[config.mk]
export PLATFORM = ihp-sg13g2
export DESIGN_NAME = noise_channel
export DESIGN_NICKNAME = d
export VERILOG_FILES = /design/src/rtl/gb_sound_pkg.sv /design/src/rtl/volume_envelope.sv /design/src/rtl/noise_channel.sv
export SDC_FILE = /design/constraint.sdc
export NUM_CORES = 1
export LEC_CHECK = 0
export ABC_AREA = 1
export BUFFER_PORTS_ARGS = -buffer_cell sg13g2_buf_2
export CELL_PAD_IN_SITES_DETAIL_PLACEMENT = 0
export CELL_PAD_IN_SITES_GLOBAL_PLACEMENT = 2
export CORE_MARGIN = 20
export CORE_UTILIZATION = 43
export CTS_BUF_LIST = sg13g2_buf_8
export DETAILED_ROUTE_END_ITERATION = 7
export PLACE_DENSITY = 0.95
export SETUP_SLACK_MARGIN = 0.3
export SLEW_MARGIN = 20
export SYNTH_ARGS = -nofsm -noshare
export SYNTH_HDL_FRONTEND = slang
export SYNTH_HIERARCHICAL = 1
export SYNTH_SLANG_ARGS = --single-unit
export TNS_END_PERCENT = 50
[constraint.sdc]
create_clock -name clk -period 2.9 [get_ports clk]
set_input_delay 0.145 -clock clk [delete_from_list [all_inputs] [get_ports clk]]
set_output_delay 0.145 -clock clk [all_outputs]
set_load 0.02 [all_outputs]
[src/rtl/gb_sound_pkg.sv]
// -----------------------------------------------------------------------------
// gb_sound_pkg
//   Shared constants and types for the Game Boy sound channels.
//   - NOISE_DIV    : noise-channel divisor table, indexed by divisor code r
//   - LENGTH_MAX   : length counter load value for a length field of 0
//   - VOL_MAX      : envelope volume ceiling
//   - LFSR_SEED    : noise LFSR value after reset and on every trigger
//   - frame_edge_t : registered copies of the level inputs used for
//                    rising-edge detection on the base clock
// -----------------------------------------------------------------------------
package gb_sound_pkg;

    localparam logic [6:0] NOISE_DIV [8] = '{7'd8, 7'd16, 7'd32, 7'd48,
                                             7'd64, 7'd80, 7'd96, 7'd112};

    localparam logic [6:0]  LENGTH_MAX = 7'd64;
    localparam logic [3:0]  VOL_MAX    = 4'd15;
    localparam logic [14:0] LFSR_SEED  = 15'h7FFF;

    typedef struct packed {
        logic clk256;
        logic clk64;
        logic trigger;
    } frame_edge_t;

endpackage

[src/rtl/volume_envelope.sv]
// -----------------------------------------------------------------------------
// volume_envelope
//   Volume envelope shared by the pulse and noise channels. A load restarts
//   the envelope at startVol; every `period` 64 Hz ticks the volume moves by
//   one step up or down, saturating at 15 or 0.
//
// Ports:
//   clk, rst_n : base clock, asynchronous active-low reset
//   startVol   : volume applied on load
//   envAdd     : 1 = step up, 0 = step down
//   period     : ticks per step; 0 freezes the volume
//   tick64     : one-clk pulse per 64 Hz frame-sequencer step
//   load       : one-clk restart pulse; takes priority over tick64
//   volume     : current envelope volume
// -----------------------------------------------------------------------------
module volume_envelope
    import gb_sound_pkg::*;
(
    input  logic       clk,
    input  logic       rst_n,
    input  logic [3:0] startVol,
    input  logic       envAdd,
    input  logic [2:0] period,
    input  logic       tick64,
    input  logic       load,
    output logic [3:0] volume
);

    logic [3:0] volume_q,  volume_d;
    logic [2:0] env_cnt_q, env_cnt_d;

    always_comb begin
        // NOTE: every signal driven here gets a default first, so no path
        // through the if/else tree can infer a latch.
        volume_d  = volume_q;
        env_cnt_d = env_cnt_q;

        if (load) begin
            // A restart swallows a tick arriving in the same clk.
            volume_d  = startVol;
            env_cnt_d = period;
        end else if (tick64 && period != 3'd0) begin
            // Counting down from 1 (or from 0 after a mid-note period change)
            // is the step point.
            if (env_cnt_q > 3'd1) begin
                env_cnt_d = env_cnt_q - 3'd1;
            end else begin
                env_cnt_d = period;
                if (envAdd && volume_q != VOL_MAX) begin
                    volume_d = volume_q + 4'd1;
                end else if (!envAdd && volume_q != 4'd0) begin
                    volume_d = volume_q - 4'd1;
                end
            end
        end
    end

    always_ff @(posedge clk or negedge rst_n) begin
        // NOTE: state registers use non-blocking assignments so every flop
        // samples pre-edge values, independent of statement order.
        if (!rst_n) begin
            volume_q  <= 4'd0;
            env_cnt_q <= 3'd0;
        end else begin
            volume_q  <= volume_d;
            env_cnt_q <= env_cnt_d;
        end
    end

    assign volume = volume_q;

endmodule

[src/rtl/noise_channel.sv]
// -----------------------------------------------------------------------------
// noise_channel
//   Game Boy channel 4: pseudo-random noise from a 15/7-bit LFSR, gated by a
//   length counter and scaled by the volume envelope. Feeds the mixer's fourth
//   channel input.
//
// Ports:
//   clk, rst_n   : 4194304 Hz base clock, asynchronous active-low reset
//   clk256/clk64 : frame-sequencer timer levels (rising edges detected here)
//   lenLoad      : length field L, counter becomes 64-L on the next trigger
//   startVol, envAdd, period : envelope controls
//   clkShift, divCode        : LFSR clock period = NOISE_DIV[divCode] << clkShift
//   widthMode    : 1 = 7-bit LFSR
//   lenEnable    : length counter active
//   trigger      : rising edge restarts the channel
//   status       : channel-enabled flag (only with NOISE_STATUS_EN defined)
//   out          : registered 4-bit sample to the mixer
//
// Build option:
//   NOISE_STATUS_EN - adds the `status` output.
// -----------------------------------------------------------------------------
module noise_channel
    import gb_sound_pkg::*;
#(
    parameter int LFSR_W  = 15,
    parameter int TIMER_W = 20
) (
    input  logic       clk,
    input  logic       rst_n,
    input  logic       clk256,
    input  logic       clk64,
    input  logic [5:0] lenLoad,
    input  logic [3:0] startVol,
    input  logic       envAdd,
    input  logic [2:0] period,
    input  logic [3:0] clkShift,
    input  logic       widthMode,
    input  logic [2:0] divCode,
    input  logic       lenEnable,
    input  logic       trigger,
`ifdef NOISE_STATUS_EN
    output logic       status,
`endif
    output logic [3:0] out
);

    frame_edge_t        edge_q,        edge_d;
    logic               enabled_q,     enabled_d;
    logic [6:0]         len_cnt_q,     len_cnt_d;
    logic [5:0]         len_shadow_q,  len_shadow_d;
    logic               len_pending_q, len_pending_d;
    logic [TIMER_W-1:0] timer_q,       timer_d;
    logic [LFSR_W-1:0]  lfsr_q,        lfsr_d;
    logic [3:0]         out_q,         out_d;

    logic               tick256, tick64, tick_trig;
    logic               len_pending_now;
    logic               dac_on;
    logic               shift_ok;
    logic [TIMER_W-1:0] timer_reload;
    logic               lfsr_fb;
    logic [LFSR_W-1:0]  lfsr_shift;
    logic [3:0]         volume;

    assign tick256   = clk256  & ~edge_q.clk256;
    assign tick64    = clk64   & ~edge_q.clk64;
    assign tick_trig = trigger & ~edge_q.trigger;

    // There is no write strobe, so a change of lenLoad counts as a write.
    // It is remembered until the next trigger, which applies 64-L; a trigger
    // without a pending write only refills an exhausted counter to 64.
    assign len_pending_now = len_pending_q | (lenLoad != len_shadow_q);

    // Zero start volume with a decreasing envelope means the DAC is off and
    // a trigger cannot enable the channel.
    assign dac_on = (startVol != 4'd0) | envAdd;

    // Shifts of 14 and 15 never clock the LFSR; the timer parks at zero.
    assign shift_ok     = (clkShift[3:1] != 3'b111);
    assign timer_reload = shift_ok
                        ? (TIMER_W'(NOISE_DIV[divCode]) << clkShift) - TIMER_W'(1)
                        : '0;

    always_comb begin
        lfsr_fb    = lfsr_q[0] ^ lfsr_q[1];
        lfsr_shift = {lfsr_fb, lfsr_q[LFSR_W-1:1]};
        if (widthMode) begin
            lfsr_shift[6] = lfsr_fb;
        end
    end

    always_comb begin
        edge_d.clk256  = clk256;
        edge_d.clk64   = clk64;
        edge_d.trigger = trigger;
        enabled_d      = enabled_q;
        len_cnt_d      = len_cnt_q;
        len_shadow_d   = lenLoad;
        len_pending_d  = len_pending_now;
        timer_d        = timer_q;
        lfsr_d         = lfsr_q;
        out_d          = (enabled_q && !lfsr_q[0]) ? volume : 4'd0;

        if (tick_trig) begin
            // Trigger wins: a length tick in the same clk is dropped.
            enabled_d     = dac_on;
            len_pending_d = 1'b0;
            if (len_pending_now) begin
                len_cnt_d = LENGTH_MAX - {1'b0, lenLoad};
            end else if (len_cnt_q == 7'd0) begin
                len_cnt_d = LENGTH_MAX;
            end
            timer_d = timer_reload;
            lfsr_d  = LFSR_W'(LFSR_SEED);
        end else begin
            if (tick256 && lenEnable && len_cnt_q != 7'd0) begin
                len_cnt_d = len_cnt_q - 7'd1;
                if (len_cnt_q == 7'd1) begin
                    enabled_d = 1'b0;
                end
            end
            // The timer runs whether or not the channel is enabled; new
            // divider settings are picked up at the next reload.
            if (timer_q != '0) begin
                timer_d = timer_q - TIMER_W'(1);
            end else if (shift_ok) begin
                timer_d = timer_reload;
                lfsr_d  = lfsr_shift;
            end
        end
    end

    always_ff @(posedge clk or negedge rst_n) begin
        if (!rst_n) begin
            edge_q        <= '0;
            enabled_q     <= 1'b0;
            len_cnt_q     <= 7'd0;
            len_shadow_q  <= 6'd0;
            len_pending_q <= 1'b0;
            timer_q       <= '0;
            lfsr_q        <= LFSR_W'(LFSR_SEED);
            out_q         <= 4'd0;
        end else begin
            edge_q        <= edge_d;
            enabled_q     <= enabled_d;
            len_cnt_q     <= len_cnt_d;
            len_shadow_q  <= len_shadow_d;
            len_pending_q <= len_pending_d;
            timer_q       <= timer_d;
            lfsr_q        <= lfsr_d;
            out_q         <= out_d;
        end
    end

    volume_envelope u_envelope (
        .clk      (clk),
        .rst_n    (rst_n),
        .startVol (startVol),
        .envAdd   (envAdd),
        .period   (period),
        .tick64   (tick64),
        .load     (tick_trig),
        .volume   (volume)
    );

    assign out = out_q;

`ifdef NOISE_STATUS_EN
    assign status = enabled_q;
`endif

endmodule

# Word-level counts from Yosys, hierarchy flattened

Memory sizes are Yosys's and may differ from the RTL's.
Index checks and enable logic that the tools add are counted.

Bits in read-only memories: 56
Input port bits: 28
Flip-flop bits (word level): 64
Memories: 1
Word-level logic and storage cells: 91
Output and inout port bits: 4

Shift-type cells: 1
Reduce and logical (&&, ||, !) cells: 24
Bitwise operators: 10
Mux-type cells: 27
Magnitude comparators: 2
Equality and inequality tests: 7
Add/sub/neg operators: 7

Memories:

| memory          | words | bits a word | rd ports | clocked after Yosys merged registers in | wr ports | RTL line            | source |
|---|---|---|---|---|---|---|---|
| (no name shown) | 8     | 7           | 1        | 0                                       | 0        | noise_channel.sv:81 | `? (TIMER_W'(NOISE_DIV[divCode]) << clkShift) - TIMER_W'(1)` |

Operators with widths:

| operator                                                               | count |
|---|---|
| 20-bit 2-to-1 mux                                                      | 4 |
| 15-bit 2-to-1 mux                                                      | 3 |
| 7-bit 2-to-1 mux                                                       | 6 |
| 20-bit by 1-bit subtractor with 20-bit output (second input constant)  | 2 |
| 4-bit 2-to-1 mux                                                       | 6 |
| 20-bit nonzero test                                                    | 1 |
| 7-bit by 4-bit left shift with 20-bit output                           | 1 |
| 3-bit 2-to-1 mux                                                       | 3 |
| 3-bit nonzero test                                                     | 3 |
| 2-bit nonzero test                                                     | 4 |
| 4-bit nonzero test                                                     | 2 |
| 7-bit by 1-bit equality test with 1-bit output (second input constant) | 1 |
| 7-bit logical NOT                                                      | 1 |
| 7-bit nonzero test                                                     | 1 |
| 7-bit by 1-bit subtractor with 7-bit output (second input constant)    | 1 |
| 7-bit by 6-bit subtractor with 7-bit output (first input constant)     | 1 |
| 1-bit logical AND                                                      | 6 |
| 6-bit inequality test                                                  | 1 |
| 2-bit AND reduction                                                    | 3 |
| 1-bit 2-to-1 mux                                                       | 5 |
| 4-bit by 1-bit adder with 4-bit output (second input constant)         | 1 |
| 4-bit >= comparator (second input constant)                            | 1 |
| 2-bit inequality test (second input constant)                          | 2 |
| 4-bit inequality test (second input constant)                          | 1 |
| other kinds (12)                                                       | 18 |

# Longest topological paths before layout

Gate-level depths: netlist of run 1.

Depth in word-level cells: 10
Mapped depth: 16

# By module

The synthesis of run 1 kept the hierarchy.

By module, submodules not included:

| module          | area each (um2) | cells an instance | instances | seq. area each (um2) |
|---|---|---|---|---|
| noise_channel   | 5909.4          | 404               | 1         | 2792.4 |
| volume_envelope | 921.6           | 76                | 1         | 342.9 |

# Least setup slack after synthesis of run 1

Ideal clock, no wire load.

Path type: reg2reg
Start point: register timer_q[0]
End point: register timer_q[12]
Cell stages (with the launch flop): 11
Arrival: 1.501 ns
Period minus slack after synthesis: 1.630 ns
Buffers on the path: 1
Data required time: 2.772 ns
Setup slack: 1.270 ns
Setup time: 0.128 ns
Cell sequence: dfrbpq_1 > nor2_2 > nand2_2 > nor3_2 > nand4_1 > nor3_2 > nand4_1 > a21oi_2 > buf_8 > o21ai_1 > o21ai_1

Word-level cells in the longest chain between the ends: 3

Ends and longest elaborated chain:

| item                                                                                        | RTL line                                   | source |
|---|---|---|
| from (decl)                                                                                 | noise_channel.sv:52                        | `logic [TIMER_W-1:0] timer_q, timer_d;` |
| from (signal assigned)                                                                      | noise_channel.sv:149                       | `timer_q <= timer_d;` |
| 20-bit by 1-bit subtractor with 20-bit output / 20-bit nonzero test (equally long branches) | noise_channel.sv:125, noise_channel.sv:124 |  |
| 20-bit 2-to-1 mux                                                                           | noise_channel.sv:124                       | `if (timer_q != '0) begin` |
| 20-bit 2-to-1 mux                                                                           | noise_channel.sv:104                       | `if (tick_trig) begin` |

Several ways; a longest one is shown, not always the timed one.
A chain may end at the register's enable or synchronous reset.

# Worst setup path in the final report of run 1

Start point: register timer_q[0]
End point: register lfsr_q[9]

Word-level cells in the longest chain between the ends: 3

Ends and longest elaborated chain:

| item                                   | RTL line             | source |
|---|---|---|
| 20-bit nonzero test                    | noise_channel.sv:124 |  |
| 2-bit inequality test (no source line) | -                    |  |
| 2-bit AND reduction (no source line)   | -                    |  |
| to (signal assigned)                   | noise_channel.sv:141 | `lfsr_q <= LFSR_W'(LFSR_SEED);` |
| to (signal assigned)                   | noise_channel.sv:150 | `lfsr_q <= lfsr_d;` |
| to (decl)                              | noise_channel.sv:53  | `logic [LFSR_W-1:0] lfsr_q, lfsr_d;` |

No other way between the ends.

==> results of run 1 <==
## per-layer routing
| layer | GRT usage (%) | vias up | part of all wire [%] |
|---|---|---|---|
| Metal1 | - | 1762 | - |
| Metal2 | 13.4 | 1417 | 53 |
| Metal3 | 9.52 | 22 | 46 |
| Metal4 | 0.0487 | 0 | 0.78 |
| Metal5 | 0 | - | 0 |
## cells by family (layout without fill, tap and decap cells)
| family | Yosys count | count (layout) | share of synthesized area, % |
|---|---|---|---|
| simple gates | 239 | 239 | 29.5 |
| flops | 64 | 64 | 45.9 |
| xor+xnor | 23 | 23 | 4.89 |
| compound gates | 97 | 97 | 13.6 |
| buf+inv | 57 | 124 | 6.14 |
## power by group through the flow
stage / Combinational [mW] / Clock (mW) / Sequential, mW
floorplan: 0.317 / 0 / 1.48
global placement: 0.399 / 0 / 1.50
detailed placement: 0.404 / 0 / 1.50
CTS: 0.409 / 0.667 / 1.49
finish: 0.409 / 0.653 / 1.49
global route: 0.463 / 0.702 / 1.51
## final cells by class
type	instances	area, um2	area share (%)
Timing Repair Buffer	61	517	6.81
Sequential cell	64	3140	41.3
Inverter	46	265	3.49
Clock buffer	17	401	5.28
Multi-Input combinational cell	359	3280	43.1
## synth_stat cells (5+ instances only)
cell,instances
dfrbpq_1,64
inv_1,40
nand2_2,12
xnor2_1,10
a22oi_1,5
inv_2,5
nand3_1,33
nand2b_1,10
o21ai_1,57
nand4_1,6
a21oi_1,26
a21o_1,6
and3_1,5
nor3_1,7
xor2_1,13
nand2_1,98
nor2b_1,14
nor2_1,39
## sequential cells by signal, indices dropped and copies added, names as in the netlist, 3 cells and up
register,flops
timer_q,20
lfsr_q,15
len_cnt_q,7
len_shadow_q,6
out,4
u_envelope/volume,4
edge_q,3
u_envelope/env_cnt_q,3
## cells in the final DEF (no fill, tap or decap)
cell,n
a21o_1,6
a21oi_1,26
a21oi_2,1
a221oi_1,2
a22oi_1,5
and2_1,2
and3_1,5
buf_1,28
buf_2,31
buf_8,17
dfrbpq_1,64
dlygate4sd3_1,2
inv_1,40
inv_2,5
inv_4,1
nand2_1,98
nand2_2,12
nand2b_1,10
nand2b_2,1
nand3_1,33
nand3b_1,3
nand4_1,6
nor2_1,39
nor2_2,3
nor2b_1,14
nor3_1,7
nor3_2,2
nor4_1,2
o21ai_1,57
or2_1,1
or3_2,1
xnor2_1,10
xor2_1,13
## critical path, cell delays in order (launching register included)
cell and delay, ps:
dfrbpq_1 200, nor2_2 100, nand2_2 90, nor3_2 140, nand4_1 330, nor3_2 210, nand4_1 220, a21oi_2 210
buf_1 200, buf_1 170, nand3_1 110, nand2_1 50
## metrics by stage
| step | total power [mW] | hold WS, ps | utilization, % | cell area, um2 |
|---|---|---|---|---|
| global placement | 1.90 | 243 | 47.1 | 7160 |
| global route | 2.67 | 11.9 | 49.9 | 7600 |
| floorplan | 1.80 | 177 | - | 6830 |
| CTS | 2.57 | 7.55 | 49.8 | 7580 |
| detailed placement | 1.90 | 243 | 47.1 | 7160 |
| finish | 2.55 | 21.7 | 49.9 | 7600 |
## path summary, 6_finish.rpt
check	start	end	slack [ps]	cells after the start
setup / recovery	timer_q[0]$_DFFE_PN0P_	lfsr_q[9]$_DFFE_PN1P_	750	11
hold / removal	trigger	edge_q[0]$_DFF_PN0_	20	1
setup reg to reg	timer_q[0]$_DFFE_PN0P_	lfsr_q[9]$_DFFE_PN1P_	750	11
hold reg to reg	lfsr_q[14]$_DFFE_PN1P_	lfsr_q[14]$_DFFE_PN1P_	290	2
max in group asynchronous	rst_n	timer_q[3]$_DFFE_PN0P_	1920	5
min in group asynchronous	rst_n	edge_q[1]$_DFF_PN0_	130	1
## timing repair
action                                  in CTS  in global routing
hold endpoints to repair                     1                  1
endpoints found under the setup margin       0                  0
hold buffers                                 1                  1
==> results_dict.tcl, run 1 <==
set metrics [dict create \
    violations "max-fanout violations" \
    well_tap_count 0 \
    vias 3201 \
    hp-class "input pin to flip-flop" \
    wl_metal2_um 5840 \
    grt_pass1_wl_um 18600 \
    ctsResizeCount 0 \
    cp-start-kind "flip-flop" \
    synth_nets 508 \
    fin_crit_sh_pct 74.1 \
    worst-setup-path-type "flip-flop to flip-flop" \
    grt_setup_unrepaired "false" \
    wl_per_cell_um 20.1 \
    die_area_mm2 0.0276 \
    skew_ps 7.03 \
    die-height_um 166 \
    ys_types 33 \
    ys_seq_area_share_pct 45.9 \
    diodes 0 \
    firstDrtPassIters 4 \
    synth-seq-cells 64 \
    core_area_mm2 0.0152 \
    worstMarginPinSlew_ps 332 \
    pre_cts_ws_ps 755 \
    place_inst 528 \
    syn_area_per_cell_um2 14.2 \
    crit_fanout 8 \
    clockBufferDepth 2 \
    start_util_pct 44.9 \
    drt-vias-per-instance 5.85 \
    nets 577 \
    irDropWorstVdd_v 0.00512 \
    clock_latency_ps 220 \
    clockPowerShare_pct 25.5 \
    gp_congestion 0.497 \
    p_per_area_mw_per_mm2 336 \
    die_w_um 166 \
    drc_errors 0 \
    dr_wl_metal4_um 86 \
    cts.clk_slew.worst_paths_ps 30 \
    synth_cells 480 \
    overflow 0 \
    yosys_warnings 4 \
    combinationalPowerShare_pct 16.0 \
    first_global_vias 3324 \
    final_cells 547 \
    h-tree-depth 4 \
    drive_above_1_share_pct 13.5 \
    yosysTopAreaCell "dfrbpq_1" \
    grt_max_degree 17 \
    cts_tree "built" \
    fillCellCount 911 \
    wl_metal3_um 5050 \
    io_buffer_count 31 \
    numCtsBuffers 17 \
    hold_viol_final 0 \
    fp-row-count 32 \
    drv_slew 0 \
    final-setup-viol-count 0 \
    clockRootBuffer "buf_8" \
    synthFlopType "dfrbpq_1" \
    cp-end-kind "flip-flop" \
    worst-endpoint-arrival_ps 2260 \
    seqPwrFrac_pct 58.4 \
    switchingPower_mw 0.548 \
    critPathRequiredTime_ps 3010 \
    max_slew_margin_pct 86.8 \
    synth_top_area_share_pct 45.9 \
    wl_um 11000 \
    fin_setup_tns_ps 0 \
    cts.sinks 64 \
    leakagePower_nw 513 \
    hpwl_um 8600 \
    num_io_pins 32 \
    worst_slack_ps 751 \
    fmax_mhz 465 \
    post-cts-setup-buffer-count 0 \
    yosys-top-cells-area "dfrbpq_1, nand2_1, o21ai_1" \
    fin_crit_ps 2150 \
    antenna_found_initial 0 \
    cap_violations 0 \
    switching_share_pct 21.5 \
    grt_usage_pct 5.63 \
    status "complete, but fails checks" \
    p_int_mw 2.01 \
    drv_fanout 1 \
    area_delta_synth_final_pct 11.2 \
    ant_nets 0 \
    netlist_area_mm2 0.00683 \
    drtIter0Drc 81 \
]
Note: power is estimated with default switching activity, not from simulation.
==> run 2: changes to the inputs <==
--- a/config.mk
+++ b/config.mk
@@ -10,10 +10,10 @@
 export CELL_PAD_IN_SITES_DETAIL_PLACEMENT = 0
 export CELL_PAD_IN_SITES_GLOBAL_PLACEMENT = 2
 export CORE_MARGIN = 20
-export CORE_UTILIZATION = 43
+export CORE_UTILIZATION = 36
 export CTS_BUF_LIST = sg13g2_buf_8
 export DETAILED_ROUTE_END_ITERATION = 7
-export PLACE_DENSITY = 0.95
+export PLACE_DENSITY = 0.87
 export SETUP_SLACK_MARGIN = 0.3
 export SLEW_MARGIN = 20
 export SYNTH_ARGS = -nofsm -noshare
==> constraint.sdc (replaced) <==
create_clock -name clk -period 1.9 [get_ports clk]
set_input_delay 0.095 -clock clk [delete_from_list [all_inputs] [get_ports clk]]
set_output_delay 0.095 -clock clk [all_outputs]
set_load 0.02 [all_outputs]
==> results_dict.tcl, run 2 (synthesis results as in run 1) <==
set metrics [dict create \
    cap_violations 0 \
    fmax_mhz 657 \
    fp-row-count 35 \
    worst-path-buf-inv 3 \
    nets 600 \
    drtIter0Drc 126 \
    critPathRequiredTime_ps 1990 \
    reg2reg_slack_ps 380 \
    die_area_mm2 0.0316 \
    grt_setup_unrepaired "true" \
    drive_above_1_share_pct 16.6 \
    cts.sinks 64 \
    firstDrtPassIters 4 \
    hpwl_um 8950 \
    clock_latency_ps 220 \
    layout_common_cells "nand2_1, dfrbpq_1, o21ai_1" \
    cts_tree "built" \
    drv_slew 0 \
    place_area_mm2 0.00720 \
    worstMarginPinSlew_ps 250 \
    max_slew_margin_pct 90.0 \
    grt_pass1_wl_um 19600 \
    gr-usage-metal3_pct 8.85 \
    skew_ps 6.52 \
    fin_setup_tns_ps 0 \
    drc_errors 0 \
    numCtsBuffers 17 \
    io_buffer_count 31 \
    diodes 0 \
    r2r_cells 11 \
    worstPathCellList "nor2_2, nand2_2, nor3_2, nand4_1, nor3_2, nand4_1, a21oi_2, buf_2, inv_4, buf_2, o21ai_1" \
    largest_reg_flops 20 \
    crit_slowest_cell "nand4_1" \
    grt_util_metal2_pct 12.9 \
    hold_viol_final 0 \
    num_io_pins 32 \
    irDropWorstVdd_v 0.00874 \
    violations "max-fanout violations" \
    grt_max_degree 17 \
    min-delay-start "period[2]" \
    overflow 0 \
    hp-class "input pin to flip-flop" \
    drv_fanout 1 \
    cp-start-kind "flip-flop" \
    cp-end-kind "flip-flop" \
    wl_per_cell_um 20.1 \
    metal4_usage_pct 0 \
    whs_path_depth 3 \
    worst-endpoint-arrival_ps 1610 \
    final-setup-viol-count 0 \
    final_cells 585 \
    finalInstanceArea_mm2 0.00798 \
    crit_fanout 6 \
    cp_slowest_stage_delay_ps 200 \
    clockRootBuffer "buf_8" \
    drt-vias-per-instance 5.73 \
    clockBufferDepth 2 \
    start_util_pct 37.6 \
    busiest_layer "Metal2" \
    status "complete, but fails checks" \
    min_to "u_envelope/env_cnt_q[2]$_DFFE_PN0P_" \
    die-height_um 178 \
    worst-setup-path-type "flip-flop to flip-flop" \
    leakagePower_nw 672 \
    vias 3351 \
    fin_crit_sh_pct 80.1 \
    top_regs "timer_q x20, lfsr_q x15, len_cnt_q x7" \
    cts.clk_slew.worst_paths_ps 30 \
    grt_usage_pct 5.32 \
    core_area_mm2 0.0182 \
    well_tap_count 0 \
    first_global_vias 3450 \
    area_delta_synth_final_pct 16.8 \
    place_inst 532 \
    largest_register "timer_q" \
    fin_crit_ps 1520 \
    h-tree-depth 4 \
    crit_family "simple AND/OR/NAND/NOR gates" \
    r2r_end "timer_q[6]$_DFFE_PN0P_" \
    final_common_cell "nand2_1" \
    die_w_um 178 \
    wl_um 11800 \
    worstReg2RegStart "timer_q[0]$_DFFE_PN0P_" \
    gp_congestion 0.478 \
    p_per_area_mw_per_mm2 503 \
    ant_nets 0 \
    antenna_found_initial 0 \
]
[run 2: cell types whose count changed in the layout (fill, tap and decap cells not counted), sizes merged]
cell / previous run / this run
buf: 76 / 92
inv: 46 / 61
dlygate4sd3: 2 / 9
[run 2: what timing repair did]
item	in CTS	in global routing
gates resized for setup	4	15
endpoints found under the setup margin	31	41
hold buffers	9	0
hold endpoints to repair	9	0
gates cloned	0	0
pin swaps	7	10
setup buffers	5	7
[run 2: metrics by stage]
step | total power, mW | hold WS (ps) | setup WS [ps] | util (%)
after floorplan | 2.74 | 127 | 279 | -
after global placement | 2.90 | 192 | 218 | 39.7
after detailed placement | 2.91 | 194 | 170 | 39.7
after CTS | 4.02 | 29.4 | 255 | 43.4
after global routing | 4.22 | 37.5 | 242 | 43.9
final | 4.01 | 45.8 | 379 | 43.9
[run 2: power breakdown]
part	internal (mW)	total, mW	switching (mW)
sequential	2.15	2.28	0.136
clock	0.673	1.08	0.403
combinational	0.292	0.653	0.360
total	3.11	4.01	0.899
[run 2: how the worst max path moves through the flow]
| stage | start | endpoint | slack, ps | depth (start not counted) |
|---|---|---|---|---|
| final | timer_q[0]$_DFFE_PN0P_ | timer_q[6]$_DFFE_PN0P_ | 380 | 11 |
| after global routing | timer_q[1]$_DFFE_PN0P_ | lfsr_q[14]$_DFFE_PN1P_ | 240 | 10 |
| after CTS | timer_q[3]$_DFFE_PN0P_ | timer_q[6]$_DFFE_PN0P_ | 250 | 11 |
| after detailed placement | timer_q[0]$_DFFE_PN0P_ | lfsr_q[11]$_DFFE_PN1P_ | 170 | 10 |
| after global placement | timer_q[0]$_DFFE_PN0P_ | lfsr_q[9]$_DFFE_PN1P_ | 220 | 10 |
| after floorplan | timer_q[0]$_DFFE_PN0P_ | timer_q[12]$_DFFE_PN0P_ | 280 | 10 |
[run 2: cell type report]
class / instances / area (um2)
clock inverter: 15 / 81.6
multi-input combinational: 359 / 3310
fill: 1144 / 10200
inverter: 46 / 267
sequential: 64 / 3140
timing repair buffer: 84 / 784
clock buffer: 17 / 401
[run 2: layer usage]
layer	part of all wire (%)	wire length, um
Metal5	0	0
Metal4	0.93	110
Metal3	46	5420
Metal2	53	6240
[run 2: worst register-to-register path: stages (launching register included)]
cell,delay (ps)
dfrbpq_2,180
nor2_2,80
nand2_2,80
nor3_2,90
nand4_1,160
nor3_2,130
nand4_1,200
a21oi_2,130
buf_2,110
inv_4,40
buf_2,90
o21ai_1,100
==> run 3: changes to the inputs <==
--- a/config.mk
+++ b/config.mk
@@ -10,10 +10,10 @@
 export CELL_PAD_IN_SITES_DETAIL_PLACEMENT = 0
 export CELL_PAD_IN_SITES_GLOBAL_PLACEMENT = 2
 export CORE_MARGIN = 20
-export CORE_UTILIZATION = 36
+export CORE_UTILIZATION = 40
 export CTS_BUF_LIST = sg13g2_buf_8
 export DETAILED_ROUTE_END_ITERATION = 7
-export PLACE_DENSITY = 0.87
+export PLACE_DENSITY = 0.91
 export SETUP_SLACK_MARGIN = 0.3
 export SLEW_MARGIN = 20
 export SYNTH_ARGS = -nofsm -noshare
==> constraint.sdc (replaced) <==
create_clock -name clk -period 1.5 [get_ports clk]
set_input_delay 0.075 -clock clk [delete_from_list [all_inputs] [get_ports clk]]
set_output_delay 0.075 -clock clk [all_outputs]
set_load 0.02 [all_outputs]
==> results_dict.tcl, run 3 (synthesis results as in run 1) <==
set metrics [dict create \
    status "complete, but fails checks" \
    violations "max-fanout violations" \
    hp-class "input pin to flip-flop" \
    core_area_mm2 0.0162 \
    fillCellCount 987 \
    worst-setup-path-type "flip-flop to flip-flop" \
    gr-usage-metal3_pct 9.62 \
    final_common_cell "nand2_1" \
    gp_congestion 0.480 \
    die_w_um 171 \
    well_tap_count 0 \
    leakagePower_nw 535 \
    worst-endpoint-arrival_ps 1560 \
    p_int_mw 3.99 \
    fp-row-count 33 \
    drc_errors 0 \
    worstReg2RegStart "timer_q[1]$_DFFE_PN0P_" \
    switching_share_pct 22.6 \
    critPathRequiredTime_ps 1590 \
    vias 3456 \
    r2r_end "timer_q[12]$_DFFE_PN0P_" \
    largest_reg_flops 20 \
    final-setup-viol-count 0 \
    place_area_mm2 0.00740 \
    layout_common_cells "nand2_1, dfrbpq_1, o21ai_1" \
    wl_per_cell_um 20.5 \
    io_buffer_count 31 \
    clock_latency_ps 220 \
    worstMarginPinSlew_ps 246 \
    drtIter0Drc 115 \
    grt_setup_unrepaired "true" \
    worst_slack_ps 29.0 \
    timing.hold.ws_ps 39.7 \
    drv_slew 0 \
    fin_crit_ps 1470 \
    cts.clk_slew.worst_paths_ps 30 \
    largest_register "timer_q" \
    r2r_cells 12 \
    whs_path_depth 3 \
    reg2reg_slack_ps 30 \
    pre_cts_ws_ps -65.2 \
    firstDrtPassIters 4 \
    cts.sinks 64 \
    combinationalPowerShare_pct 17.7 \
    grt_pass1_wl_um 20500 \
    irDropWorstVdd_v 0.00768 \
    min_to "u_envelope/env_cnt_q[2]$_DFFE_PN0P_" \
    ant_nets 0 \
    min-delay-start "period[2]" \
    metal4_usage_pct 0.0948 \
    hpwl_um 9280 \
    cap_violations 0 \
    busiest_layer "Metal2" \
    fin_crit_sh_pct 98.1 \
    numCtsBuffers 17 \
    cp-start-kind "flip-flop" \
    clockRootBuffer "buf_8" \
    cp-end-kind "flip-flop" \
    area_delta_synth_final_pct 21.3 \
    hold_viol_final 0 \
    p_per_area_mw_per_mm2 622 \
    antenna_found_initial 0 \
    fin_setup_tns_ps 0 \
    drv_fanout 1 \
    grt_util_metal2_pct 15.2 \
    clockBufferDepth 2 \
    diodes 0 \
    wl_um 12500 \
    seqPwrFrac_pct 56.0 \
    drt-vias-per-instance 5.66 \
    clockPowerShare_pct 26.3 \
    die_area_mm2 0.0291 \
    h-tree-depth 4 \
    overflow 0 \
    crit_fanout 8 \
    start_util_pct 42.1 \
    top_regs "timer_q x20, lfsr_q x15, len_cnt_q x7" \
    max_slew_margin_pct 90.2 \
    finalInstanceArea_mm2 0.00829 \
    num_io_pins 32 \
    skew_ps 3.91 \
    nets 626 \
    grt_max_degree 17 \
    die-height_um 171 \
    first_global_vias 3602 \
    cts_tree "built" \
    drive_above_1_share_pct 17.3 \
    grt_usage_pct 6.07 \
    finalPower_mw 5.16 \
    fmax_mhz 680 \
    switchingPower_mw 1.17 \
]
run 3: changes by cell type in the layout (fill, tap and decap cells not counted), sizes merged:
cell  before  now
buf       92  118
run 3: critical path, stage by stage, from the launching register on:
cell and delay (ps):
dfrbpq_2 180, nor2_2 70, nand2_2 70, nor3_2 90, nand4_1 160, nor3_2 130, nand4_1 130, buf_1 100
a21oi_2 90, buf_8 110, buf_8 80, o21ai_1 60, o21ai_1 50
run 3: metal layers:
metal | routed length (um) | share of wire [%]
Metal2 | 7000 | 56
Metal3 | 5320 | 42
Metal4 | 208 | 1.7
Metal5 | 0 | 0
run 3: timing repair:
action,4_1_cts,5_1_grt
hold buffers,9,0
setup buffers,11,5
endpoints found under the hold margin,9,0
pin swaps,4,12
gates resized for setup,4,25
endpoints found under the setup margin,42,43
run 3: cell type report:
| cell class | count | area, um2 | area share, % |
|---|---|---|---|
| clock buffer | 17 | 401 | 4.84 |
| multi-input combinational | 359 | 3310 | 40.0 |
| timing repair buffer | 110 | 1080 | 13.0 |
| inverter | 46 | 267 | 3.22 |
| clock inverter | 15 | 81.6 | 0.985 |
| sequential | 64 | 3140 | 37.9 |
run 3: worst max path at each step:
stage / from / endpoint / slack [ps] / cells past startpoint
after global placement: clkShift[0] / timer_q[19]$_DFFE_PN0P_ / 8 / 17
after CTS: timer_q[3]$_DFFE_PN0P_ / timer_q[3]$_DFFE_PN0P_ / 20 / 12
final: timer_q[1]$_DFFE_PN0P_ / timer_q[12]$_DFFE_PN0P_ / 30 / 12
after floorplan: timer_q[0]$_DFFE_PN0P_ / timer_q[12]$_DFFE_PN0P_ / -120 / 10
after global routing: timer_q[3]$_DFFE_PN0P_ / lfsr_q[7]$_DFFE_PN1P_ / -120 / 12
after detailed placement: timer_q[5]$_DFFE_PN0P_ / lfsr_q[13]$_DFFE_PN1P_ / -70 / 9
run 3: per-stage QoR:
stage,instances,utilization (%)
2_1_floorplan,480,-
3_3_place_gp,554,45.6
3_5_place_dp,554,45.6
4_1_cts,606,50.1
5_1_grt,611,51.1
6_report,611,51.1
run 3: power groups by stage:
| stage | clock, mW | sequential (mW) | combinational (mW) |
|---|---|---|---|
| floorplan | 0 | 2.86 | 0.613 |
| global placement | 0 | 2.89 | 0.817 |
| detailed placement | 0 | 2.90 | 0.832 |
| CTS | 1.38 | 2.88 | 0.879 |
| global route | 1.46 | 2.92 | 1.02 |
| finish | 1.36 | 2.89 | 0.912 |
